## src/rtl/irrigation_scheduler.sv

```systemverilog
// Purpose : sequences the irrigation valve from the comparator's trusted event/flag
//           (confirm -> irrigate -> cooldown) and latches an alarm after repeated faults.
// Latency : all outputs registered; a decision taken on cycle T is visible at T+1.
// Backpressure: none; timing advances only on sample_tick cycles, and the block always accepts input.
//
// Ports:
//   clk, rst_n        clock, asynchronous active-low reset
//   sample_tick       one-cycle timing strobe (1 tick = 1 s in the system)
//   enable            scheduler enable level
//   event_in, flag_in comparator Output / Flag
//   clear_fault       one-cycle pulse: leave FAULT, clear fault count
//   valve_open        valve drive
//   busy              high in CONFIRM, IRRIGATE, COOLDOWN
//   alarm             high in FAULT
//   event_count       confirmed irrigation events, saturating at 255
//   last_fault_flag   flag_in captured at the most recent fault indication
module irrigation_scheduler #(
    parameter int CONFIRM_TICKS  = 3,
    parameter int IRRIGATE_TICKS = 600,
    parameter int COOLDOWN_TICKS = 1800,
    parameter int FAULT_LIMIT    = 3,
    parameter int CNT_W          = 16
) (
    input  logic       clk,
    input  logic       rst_n,
    input  logic       sample_tick,
    input  logic       enable,
    input  logic       event_in,
    input  logic [2:0] flag_in,
    input  logic       clear_fault,
    output logic       valve_open,
    output logic       busy,
    output logic       alarm,
    output logic [7:0] event_count,
    output logic [2:0] last_fault_flag
);

    localparam int FCNT_W = $clog2(FAULT_LIMIT + 1);

    localparam logic [CNT_W-1:0]  CONFIRM_LAST  = CNT_W'(CONFIRM_TICKS - 1);
    localparam logic [CNT_W-1:0]  IRRIGATE_LAST = CNT_W'(IRRIGATE_TICKS - 1);
    localparam logic [CNT_W-1:0]  COOLDOWN_LAST = CNT_W'(COOLDOWN_TICKS - 1);
    localparam logic [FCNT_W-1:0] FAULT_MAX     = FCNT_W'(FAULT_LIMIT);

    typedef enum logic [2:0] {
        IDLE,
        CONFIRM,
        IRRIGATE,
        COOLDOWN,
        FAULT
    } stateT;

    stateT             state, stateNxt;
    logic [CNT_W-1:0]  cnt, cntNxt;
    logic [FCNT_W-1:0] faultCnt, faultCntNxt, faultCntInc;
    logic [7:0]        eventCountNxt;
    logic [2:0]        lastFlagNxt;
    logic              faultTick;

    always_comb begin
        stateNxt      = state;
        cntNxt        = cnt;
        faultCntNxt   = faultCnt;
        eventCountNxt = event_count;
        lastFlagNxt   = last_fault_flag;

        // Flag without an event is a single-sensor disagreement; not sampled while
        // the valve is open or while already latched in FAULT.
        faultTick = sample_tick && !event_in && (flag_in != 3'b000) &&
                    (state == IDLE || state == CONFIRM || state == COOLDOWN);
        faultCntInc = (faultCnt == FAULT_MAX) ? faultCnt : faultCnt + 1'b1;

        case (state)
            IDLE: begin
                if (sample_tick && enable && event_in) begin
                    stateNxt = CONFIRM;
                    cntNxt   = CNT_W'(1);
                end
            end
            CONFIRM: begin
                if (!enable) begin
                    stateNxt = IDLE;
                end else if (sample_tick) begin
                    if (!event_in) begin
                        stateNxt = IDLE;
                    end else if (cnt == CONFIRM_LAST) begin
                        stateNxt      = IRRIGATE;
                        cntNxt        = '0;
                        eventCountNxt = (event_count == 8'hFF) ? event_count
                                                               : event_count + 8'd1;
                        // A confirmed event vindicates the sensors.
                        faultCntNxt   = '0;
                    end else begin
                        cntNxt = cnt + 1'b1;
                    end
                end
            end
            IRRIGATE: begin
                // Abort takes priority over a coincident tick.
                if (!enable) begin
                    stateNxt = COOLDOWN;
                    cntNxt   = '0;
                end else if (sample_tick) begin
                    if (cnt == IRRIGATE_LAST) begin
                        stateNxt = COOLDOWN;
                        cntNxt   = '0;
                    end else begin
                        cntNxt = cnt + 1'b1;
                    end
                end
            end
            COOLDOWN: begin
                if (sample_tick) begin
                    if (cnt == COOLDOWN_LAST) begin
                        stateNxt = IDLE;
                        cntNxt   = '0;
                    end else begin
                        cntNxt = cnt + 1'b1;
                    end
                end
            end
            FAULT: begin
                if (clear_fault) begin
                    stateNxt    = IDLE;
                    faultCntNxt = '0;
                end
            end
            default: begin
                stateNxt = IDLE;
                cntNxt   = '0;
            end
        endcase

        // Fault accounting overlays the per-state decision. A simultaneous clear
        // discards the indication (no count, no trip) but the flag is still recorded.
        if (faultTick) begin
            lastFlagNxt = flag_in;
            if (!clear_fault) begin
                faultCntNxt = faultCntInc;
                if (faultCntInc == FAULT_MAX) begin
                    stateNxt = FAULT;
                    cntNxt   = '0;
                end
            end
        end
        if (clear_fault && state != FAULT) begin
            faultCntNxt = '0;
        end
    end

    always_ff @(posedge clk or negedge rst_n) begin
        if (!rst_n) begin
            state           <= IDLE;
            cnt             <= '0;
            faultCnt        <= '0;
            event_count     <= 8'd0;
            last_fault_flag <= 3'b000;
            valve_open      <= 1'b0;
            busy            <= 1'b0;
            alarm           <= 1'b0;
        end else begin
            state           <= stateNxt;
            cnt             <= cntNxt;
            faultCnt        <= faultCntNxt;
            event_count     <= eventCountNxt;
            last_fault_flag <= lastFlagNxt;
            // Decoded from the next state so the pins track the state register exactly.
            valve_open      <= (stateNxt == IRRIGATE);
            busy            <= (stateNxt == CONFIRM) || (stateNxt == IRRIGATE) ||
                               (stateNxt == COOLDOWN);
            alarm           <= (stateNxt == FAULT);
        end
    end

endmodule
```

## config.mk

```make
export PLATFORM = ihp-sg13g2
export DESIGN_NAME = irrigation_scheduler
export DESIGN_NICKNAME = d
export VERILOG_FILES = /design/src/rtl/irrigation_scheduler.sv
export SDC_FILE = /design/constraint.sdc
export NUM_CORES = 1
export LEC_CHECK = 0
export BUFFER_PORTS_ARGS = -buffer_cell sg13g2_buf_2
export CAP_MARGIN = 5
export CORE_UTILIZATION = 60
export DETAILED_ROUTE_END_ITERATION = 8
export GPL_TIMING_DRIVEN = 0
export PLACE_DENSITY_LB_ADDON = 0.05
export SLEW_MARGIN = 20
export SYNTH_ARGS = -nofsm -noshare
export SYNTH_HDL_FRONTEND = slang
export SYNTH_SLANG_ARGS = --single-unit
```

## constraint.sdc

```tcl
create_clock -name clk -period 1.8 [get_ports clk]
set_input_delay 0.18 -clock clk [delete_from_list [all_inputs] [get_ports clk]]
set_output_delay 0.18 -clock clk [all_outputs]
set_load 0.005 [all_outputs]
```

* Word-level counts from Yosys, hierarchy flattened
Index checks and enable logic that the tools add are counted.
** Word-level totals
- Input bits :: 9
- Output and inout bits :: 14
- Register bits :: 35
- Logic and storage cells :: 80
** Operators by class
- Reduce and logical (&&, ||, !) cells :: 14
- Add/sub/neg operators :: 3
- Bitwise operators :: 1
- Multiplexer cells :: 39
- Eq/ne operators :: 15
** Operators by type and width (count)
- $mux W16 :: 13
- $pmux W16 S5 :: 1
- $mux W3 :: 14
- $mux W2 :: 9
- $add A16 B1 Y16 const B :: 1
- $eq A16 B10 Y1 const B :: 1
- $eq A16 B11 Y1 const B :: 1
- $eq A16 B2 Y1 const B :: 1
- $pmux W3 S5 :: 1
- $eq A3 B2 Y1 const B :: 4
- $add A8 B1 Y8 const B :: 1
- $eq A8 B8 Y1 const B :: 1
- $eq A3 B1 Y1 const B :: 2
- $eq A3 B3 Y1 const B :: 2
- $logic_and A1 B1 Y1 :: 6
- $reduce_and A6 Y1 :: 1
- $eq A2 B2 Y1 const B :: 2
- $logic_or A1 B1 Y1 :: 4
- $pmux W2 S2 :: 1
- $logic_not A3 Y1 :: 1
- $ne A3 B3 Y1 const B :: 1
- $reduce_bool A3 Y1 :: 1
- $add A2 B1 Y2 const B :: 1
- $logic_not A1 Y1 :: 1
- $not A1 Y1 :: 1

* Depth between registers and ports, before layout
Gate-level depths: netlist of run 1.
- Depth after elaboration :: 12
- Gate-level depth with buffers :: 8
- Depth with buffers taken out :: 6

* Least setup slack after synthesis of run 1
Ideal clock, no wire load.
- Path kind :: reg-to-reg
- From :: reg cnt[10]
- To :: reg event_count[4]
- Path buffers :: 1
- Arrival time :: 1262 ps
- Stages on the path, launching flop included :: 8
- Setup slack :: 415 ps
- Library setup time :: 123 ps
- Clock period less this slack :: 1385 ps
- Data required time :: 1677 ps
- Path through :: dfrbpq_1 > buf_8 > or4_1 > or4_1 > nor4_2 > nand3_1 > nor3_2 > xor2_1
** Between the ends
- Word-level cells in the longest chain between the ends :: 2
** RTL lines
- from (decl) :: RTL line 54 : logic [CNT_W-1:0] cnt, cntNxt;
- from (signal assigned) :: RTL line 163 : cnt <= cntNxt;
- $eq A16 B2 Y1 :: RTL line 86 : end else if (cnt == CONFIRM_LAST) begin
- $reduce_and A6 Y1 (no source line)
- to (signal assigned) :: RTL line 165 : event_count <= eventCountNxt;
- to (decl) :: RTL line 34 : output logic [7:0] event_count,
No other way between the ends.
A chain may end at the register's enable or synchronous reset.

* Worst setup path in the final report of run 1
- From :: reg cnt[10]
- To :: reg event_count[5]
The elaborated chain is that of the path after synthesis.

==> results of run 1 <==
[cells by family after synthesis]
group	after synthesis	share of synthesized area
XOR/XNOR	11	0.03856
AND/OR/NAND/NOR	145	0.3309
multiplexers	5	0.02191
AO/OA/AOI/OAI	66	0.1582
flip-flops	34	0.4023
buffers and inverters	26	0.04820
[cell usage after synthesis]
cell / instances / area [µm²]
a21o_1: 2 / 25.40
a21oi_1: 26 / 235.9
a221oi_1: 8 / 116.1
a22oi_1: 3 / 32.55
and2_1: 8 / 72.58
and3_1: 4 / 50.80
and4_1: 4 / 58.06
buf_1: 10 / 72.58
buf_2: 1 / 9.072
buf_4: 2 / 29.03
buf_8: 1 / 23.59
dfrbpq_1: 34 / 1666
inv_1: 12 / 65.32
mux2_1: 5 / 90.72
nand2_1: 21 / 152.4
nand2b_1: 10 / 90.72
nand3_1: 16 / 145.2
nand3b_1: 1 / 12.70
nand4_1: 4 / 43.55
nor2_1: 21 / 152.4
nor2b_1: 5 / 45.36
nor2b_2: 1 / 12.70
nor3_1: 24 / 217.7
nor3_2: 1 / 16.33
nor4_1: 9 / 97.98
nor4_2: 2 / 43.55
o21ai_1: 27 / 244.9
or2_1: 7 / 63.50
or3_1: 4 / 50.80
or4_1: 3 / 43.55
xnor2_1: 7 / 101.6
xor2_1: 4 / 58.06
[cell type report]
type                       instances  share of cell area
multi-input combinational        227              0.4910
sequential                        34              0.3594
timing repair buffer              40             0.07126
buffer                            14             0.02897
clock buffer                       9             0.02819
inverter                          12             0.01410
clock inverter                     6            0.007048
[routing by layer]
| layer | up-vias | GRT usage | wire, µm |
|---|---|---|---|
| Metal5 | - | 0 | 0 |
| Metal4 | 0 | 0 | 444 |
| Metal3 | 78 | 0.1463 | 3922 |
| Metal2 | 1049 | 0.2300 | 4246 |
| Metal1 | 1168 | - | - |
[power breakdown]
group	internal [mW]	switching, mW	total, mW
Sequential	1.14	0.0580	1.20
Combinational	0.159	0.246	0.405
Clock	0.193	0.186	0.379
[repair_timing]
action,CTS,global route
hold buffers,0,0
setup endpoints to repair,0,2
setup buffers,0,3
[registers in the layout (all words and copies together), names as in the netlist]
name,flops
alarm,1
busy,1
cnt,16
event_count,8
faultCnt,2
last_fault_flag,3
state,2
valve_open,1
[worst max-delay path, stage by stage (launching register included)]
cell and delay (ns):
dfrbpq_1 0.18, buf_8 0.07, buf_1 0.14, or4_1 0.27, or4_1 0.22, nor4_2 0.18
nand3_1 0.15, buf_2 0.12, nor2_1 0.09, xor2_1 0.12
[path summary, 6_finish.rpt]
path / startpoint / endpoint / slack [ns] / depth (start not counted)
worst max-delay path: cnt[10] / event_count[5] / 0.13 / 9
max in group asynchronous: rst_n / event_count[6] / 0.86 / 4
min in group asynchronous: rst_n / cnt[4] / 0.35 / 2
worst min register to register: event_count[5] / event_count[5] / 0.30 / 1
worst min-delay path: clear_fault / faultCnt[0] / 0.11 / 2
worst max register to register: cnt[10] / event_count[5] / 0.13 / 9
[metrics by stage]
step	instance area, µm²	cells
after detailed placement	4447	324
final	4634	342
after CTS	4610	339
after floorplan	4140	287
after global placement	4331	308
after global routing	4634	342
==> metrics, run 1 <==
post-CTS sizing=0; DRT Wirelength=8613 µm; Setup Crit Path Kind=reg -> reg; vias in the first global route=2274; fmax=0.6000 GHz; leading cell type in the layout, fill and taps excluded=dfrbpq_1; die area=0.01394 mm²; Tmin final=1.667 ns; crit path capture type=flip-flop; Reg area=0.001666 mm²; mean area per synthesized cell=14.43 µm²; register area share after synthesis=0.4023; footprint of the multi-input gates=0.002275 mm²; worst hold path type=in -> reg; global-route wire length before repair=14310 µm; First-pass DRT Iterations=4; initial antenna violation count=0; status=finished clean; worst vdd ir=3.370 mV; largest net degree at the start of global routing=9; root buffer cell=buf_4; setup tns final=0 ns; # Taps=0; Final Hold Viols=0; drt via density=6.711; worst skew pair latency=0.23 ns; Lkg Pwr=136.4 nW; DRT iter0 DRCs=191; DRC Markers=0; Tcrit/Tclk final=0.9259; Area Growth Syn to Fin=11.92%; Synthesis Warnings=1; Final Skew=0.006889 ns; TritonCTS buffer count=9; Yosys reg bits=34; final hold slack=0.1132 ns; clock transition at the registers of the reported paths=0.04 ns; synth unique cells=32; Die Wd=118.1 µm; MaxCap Viol Count=0; # fillers=343; GR Util All Layers=0.09150; worst-path fanout max=8; most frequent cells in the layout=dfrbpq_1, buf_1, o21ai_1; NumNets Final=347; Rel. slew slack=0.8697; CTS tree=done; Max H-tree Level=3; Tot Pwr=1.985 mW; Syn Nets=296; routed length per instance=25.18 µm; height of the die=118.1 µm; power density relative to cell area=428.3 mW/mm²; row count=21; Worst Path Required=1.90 ns; max-fanout violation count=0; Worst Path Arrival=1.77 ns; Final Util=0.7071; share of layout cells above drive strength 1=0.1140; Final setup viols=0; Tightest Pin Transition=0.3268 ns; initial core utilization=0.6318; IO Pins=23; post-synthesis cell area=0.004140 mm²; Final ANT Viol Nets=0; Final Max Slew Viols=0; ANT cells=0; CP Launch Type=flip-flop; total grt overflow=0; final worst slack=0.1334 ns; Via Count=2295; RSZ-0062 raised after global routing=false; estimated wirelength of the detail-placed design=6538 µm; IO Port Bufs=21; maximum clock path buffer count=2; pre-CTS setup slack=0.1016 ns; routability cong.=0.4540; core area=0.006554 mm²; clk sinks=34; Synth Instances=287
Note: power is estimated with default switching activity, not from simulation.
==> run 2: changes to the inputs <==
Settings changed: BUFFER_PORTS_ARGS -buffer_cell sg13g2_buf_2 to unset, DONT_BUFFER_PORTS set to 1, GPL_TIMING_DRIVEN 0 to unset.
Clock period 1.8 ns to 2 ns, I/O delays scaled along.
==> metrics, run 2 (synthesized netlist as in run 1, its figures left out) <==
Hold Path End=faultCnt[0]; drt via density=7.232; DRT Wirelength=8082 µm; IO Port Bufs=0; CP Launch Type=flip-flop; Final Max Slew Viols=0; setup tns final=0 ns; r2r setup slk=0.43 ns; clock transition at the registers of the reported paths=0.05 ns; power density relative to cell area=405.3 mW/mm²; routed length per instance=26.76 µm; root buffer cell=buf_4; Worst Path Arrival=1.67 ns; most frequent cells in the layout=dfrbpq_1, o21ai_1, a21oi_1; vias in the first global route=2199; worst hold path type=in -> reg; R2R Path End=event_count[4]; Lkg Pwr=157.5 nW; crit path capture type=flip-flop; Worst Path Required=2.10 ns; leading cell type in the layout, fill and taps excluded=dfrbpq_1; reg2reg path depth=6; DRC Markers=0; initial antenna violation count=0; Area Growth Syn to Fin=3.155%; Tcrit/Tclk final=0.7844; Max H-tree Level=3; status=finished clean; MaxCap Viol Count=0; First-pass DRT Iterations=4; worst skew pair latency=0.23 ns; footprint of the multi-input gates=0.002275 mm²; post-CTS setup buffer count=0; initial core utilization=0.6318; Reg area=0.001666 mm²; TritonCTS buffer count=9; clk sinks=34; max FFs per register=16; height of the die=118.1 µm; Final Skew=0.01194 ns; fin cells=302; Via Count=2184; ANT cells=0; Die Wd=118.1 µm; CTS tree=done; total grt overflow=0; dpl cells=287; NumNets Final=307; Slowest Stage Delay on Critical Path=0.32 ns; Tmin final=1.569 ns; Post-Layout Inst Area=0.004271 mm²; IO Pins=23; worst-path fanout max=8; routability cong.=0.4569; row count=21; # Taps=0; worst path cell trace=nor4_1 > nand2_1 > nor4_2 > nand3_1 > nor3_2 > xor2_1; # fillers=345; global-route wire length before repair=13680 µm; fmax=0.6374 GHz; Rel. slew slack=0.8580; final hold slack=0.03666 ns; share of layout cells above drive strength 1=0.04305; cts hold-fix bufs=0; die area=0.01394 mm²; GR Util All Layers=0.08700; max-fanout violation count=0; worst vdd ir=3.890 mV; post-CTS sizing=0; Final setup viols=0; RSZ-0062 raised after global routing=false; DP Area=0.004108 mm²; Setup Crit Path Kind=reg -> reg; estimated wirelength of the detail-placed design=6030 µm; Top reg by flops=cnt; maximum clock path buffer count=2; Tightest Pin Transition=0.3560 ns; Crit-path slowest cell=nor4_1; hold_sp=clear_fault; Hold Path Depth=1; Largest regs=cnt: 16 flops, event_count: 8 flops, last_fault_flag: 3 flops; core area=0.006554 mm²; RR Startpoint=cnt[3]; Final Hold Viols=0; Final ANT Viol Nets=0; DRT iter0 DRCs=125; largest net degree at the start of global routing=35
[run 2: cell types whose count changed in the layout (fill, tap and decap cells not counted), sizes merged]
cell / before / now
buf: 63 / 23
[run 2: layout make-up]
| type | instances | area share |
|---|---|---|
| clock inverters | 6 | 0.007647 |
| multi-input cells | 227 | 0.5327 |
| clock buffers | 9 | 0.03059 |
| inverters | 12 | 0.01529 |
| flip-flops and latches | 34 | 0.3900 |
| repair buffers | 14 | 0.02379 |
[run 2: per-layer routing]
layer / share of wire / vias to the layer above / global-route usage / routed length, µm
Metal1: - / 1079 / - / -
Metal2: 0.49 / 1008 / 0.2221 / 3976
Metal3: 0.45 / 95 / 0.1365 / 3651
Metal4: 0.055 / 2 / 0 / 446
Metal5: 0.00087 / - / 0 / 7
[run 2: critical path: cells and delay by family (launching register included)]
kind,cells,cell delay (ns)
flops,1,0.25
simple gates,5,1.08
xor+xnor,1,0.11
[run 2: worst max-delay path by stage]
stage / from / cells past startpoint / slack [ns] / to
after global placement: cnt[8] / 6 / 0.51 / event_count[3]
after CTS: cnt[3] / 6 / 0.47 / event_count[4]
after global routing: cnt[3] / 6 / 0.27 / event_count[4]
final: cnt[3] / 6 / 0.43 / event_count[4]
after floorplan: cnt[10] / 7 / 0.62 / event_count[4]
after detailed placement: cnt[0] / 6 / 0.49 / cnt[10]
[run 2: stage by stage]
step / total power, mW / setup WS (ns) / util
after global placement: 1.384 / 0.5140 / 0.6268
after detailed placement: 1.389 / 0.4908 / 0.6268
after CTS: 1.730 / 0.4737 / 0.6517
after floorplan: 1.303 / 0.6150 / -
final: 1.731 / 0.4312 / 0.6517
after global routing: 1.820 / 0.2679 / 0.6517
[run 2: where the power goes]
part | switching, mW | total [mW] | internal [mW]
Combinational | 0.185 | 0.297 | 0.112
Sequential | 0.0592 | 1.09 | 1.03
Clock | 0.172 | 0.346 | 0.174
Total | 0.417 | 1.73 | 1.31
==> run 3: changes to the inputs <==
Settings changed: ABC_AREA set to 1.
Clock period 2 ns to 1.65 ns, I/O delays scaled along.
==> metrics, run 3 <==
Synth Instances=295; Most common cell on crit path=nand2_1; global-route wire length before repair=11470 µm; Top reg by flops=cnt; Lkg Pwr=132.0 nW; drt via density=6.266; Crit-path slowest cell=dfrbpq_1; die area=0.01334 mm²; share of layout cells above drive strength 1=0.07034; Max H-tree Level=3; Slowest Stage Delay on Critical Path=0.25 ns; buffers and inverters on the worst path=1; root buffer cell=buf_4; Syn Nets=304; GR Util All Layers=0.07502; Final ANT Viol Nets=0; Synth Flop Type=dfrbpq_1; Die Wd=115.5 µm; Via Count=2049; mean area per synthesized cell=13.19 µm²; crit path capture type=flip-flop; Rel. slew slack=0.8847; clock transition at the registers of the reported paths=0.04 ns; ANT cells=0; Tcrit/Tclk final=0.9031; initial antenna violation count=0; status=finished clean; vias in the first global route=2014; max FFs per register=16; leading cell type in the layout, fill and taps excluded=nand2_1; worst hold path type=in -> async; footprint of the multi-input gates=0.001940 mm²; worst path cell trace=inv_1 > nor3_1 > nand4_1 > nor3_2 > nand2_1 > o21ai_1 > nand2_1 > a21oi_2; worst skew pair latency=0.23 ns; Worst Path Required=1.76 ns; top-count cell post-synth=nand2_1; row count=20; fmax=0.6711 GHz; Area Growth Syn to Fin=6.950%; DRC Markers=0; Yosys reg bits=34; total grt overflow=0; DRT Wirelength=6911 µm; Final Max Slew Viols=0; worst-path fanout max=7; synth unique cells=27; IO Pins=23; max-fanout violation count=0; IO Port Bufs=0; routed length per instance=21.13 µm; TritonCTS buffer count=9; # fillers=318; Final Skew=0.006176 ns; Post-synth top cells=nand2_1, inv_1, nor2_1; MaxCap Viol Count=0; post-synthesis cell area=0.003890 mm²; post-synth top area share=0.4282; estimated wirelength of the detail-placed design=5115 µm; routability cong.=0.4802; core area=0.006060 mm²; Worst Path Arrival=1.60 ns; First-pass DRT Iterations=4; Setup Crit Path Kind=reg -> reg; Reg area=0.001666 mm²; height of the die=115.5 µm; Largest regs=cnt: 16 flops, event_count: 8 flops, last_fault_flag: 3 flops; Tightest Pin Transition=0.2892 ns; register area share after synthesis=0.4282; maximum clock path buffer count=2; # Taps=0; Synthesis Warnings=1; NumNets Final=332; most frequent cells in the layout=nand2_1, inv_1, nor2_1; power density relative to cell area=611.6 mW/mm²; Final Util=0.6865; setup tns final=0 ns; CP Launch Type=flip-flop; DRT iter0 DRCs=111; largest net degree at the start of global routing=35; CTS tree=done; top post-synthesis cells by area=dfrbpq_1, nand2_1, nor2_1; Tmin final=1.490 ns; delay-heaviest family, CP=simple AND/OR/NAND/NOR gates; Final setup viols=0; Final Hold Viols=0; clk sinks=34; initial core utilization=0.6419; worst vdd ir=3.320 mV; RSZ-0062 raised after global routing=false; post-synth top area cell=dfrbpq_1
run 3: cells by family after synthesis:
logic type             Yosys count  synth area share
AND/OR/NAND/NOR                160            0.3433
flip-flops                      34            0.4282
XOR/XNOR                         5           0.01866
buffers and inverters           45           0.07416
multiplexers                     3           0.01399
AO/OA/AOI/OAI                   48            0.1217
run 3: final cells by class:
class / instances / share of cell area
clock buffers: 9 / 0.03140
clock inverters: 6 / 0.007850
inverters: 42 / 0.05626
multi-input cells: 216 / 0.4662
flip-flops and latches: 34 / 0.4003
repair buffers: 20 / 0.03794
run 3: through the flow:
step / hold WS (ns) / setup slack (ns) / std cells / total power [mW] / area [µm²]
floorplan: 0.2237 / 0.2866 / 295 / 1.928 / 3890
global route: 0.01391 / 0.01035 / 327 / 2.700 / 4160
global placement: 0.2276 / 0.1378 / 302 / 2.100 / 3908
CTS: 0.03722 / 0.1339 / 318 / 2.530 / 4088
detailed placement: 0.2287 / 0.1430 / 302 / 2.105 / 3908
finish: 0.03308 / 0.1599 / 327 / 2.544 / 4160
run 3: final timing paths:
kind | cells after the start | slack, ns | from | end
max reg2reg | 8 | 0.16 | cnt[6] | cnt[13]
max | 8 | 0.16 | cnt[6] | cnt[13]
min | 0 | 0.03 | rst_n | cnt[5]
min reg2reg | 2 | 0.30 | faultCnt[1] | faultCnt[1]
max in group asynchronous | 0 | 1.59 | rst_n | valve_open
min in group clk | 1 | 0.07 | flag_in[2] | last_fault_flag[2]
run 3: repair_timing:
action	4_1_cts	5_1_grt
gates resized for setup	0	1
setup buffers	0	9
setup endpoints to repair	0	6
endpoints found under the hold margin	2	0
hold buffers	1	0
run 3: routing by layer:
layer	GRT usage	share of wire	wire length (µm)
Metal2	0.1866	0.51	3526
Metal3	0.1216	0.45	3138
Metal4	0	0.034	238
Metal5	0	0.0010	7
run 3: power by group:
| part | switching, mW | internal [mW] |
|---|---|---|
| Combinational | 0.441 | 0.255 |
| Clock | 0.206 | 0.210 |
| Sequential | 0.0847 | 1.35 |
| Total | 0.731 | 1.81 |
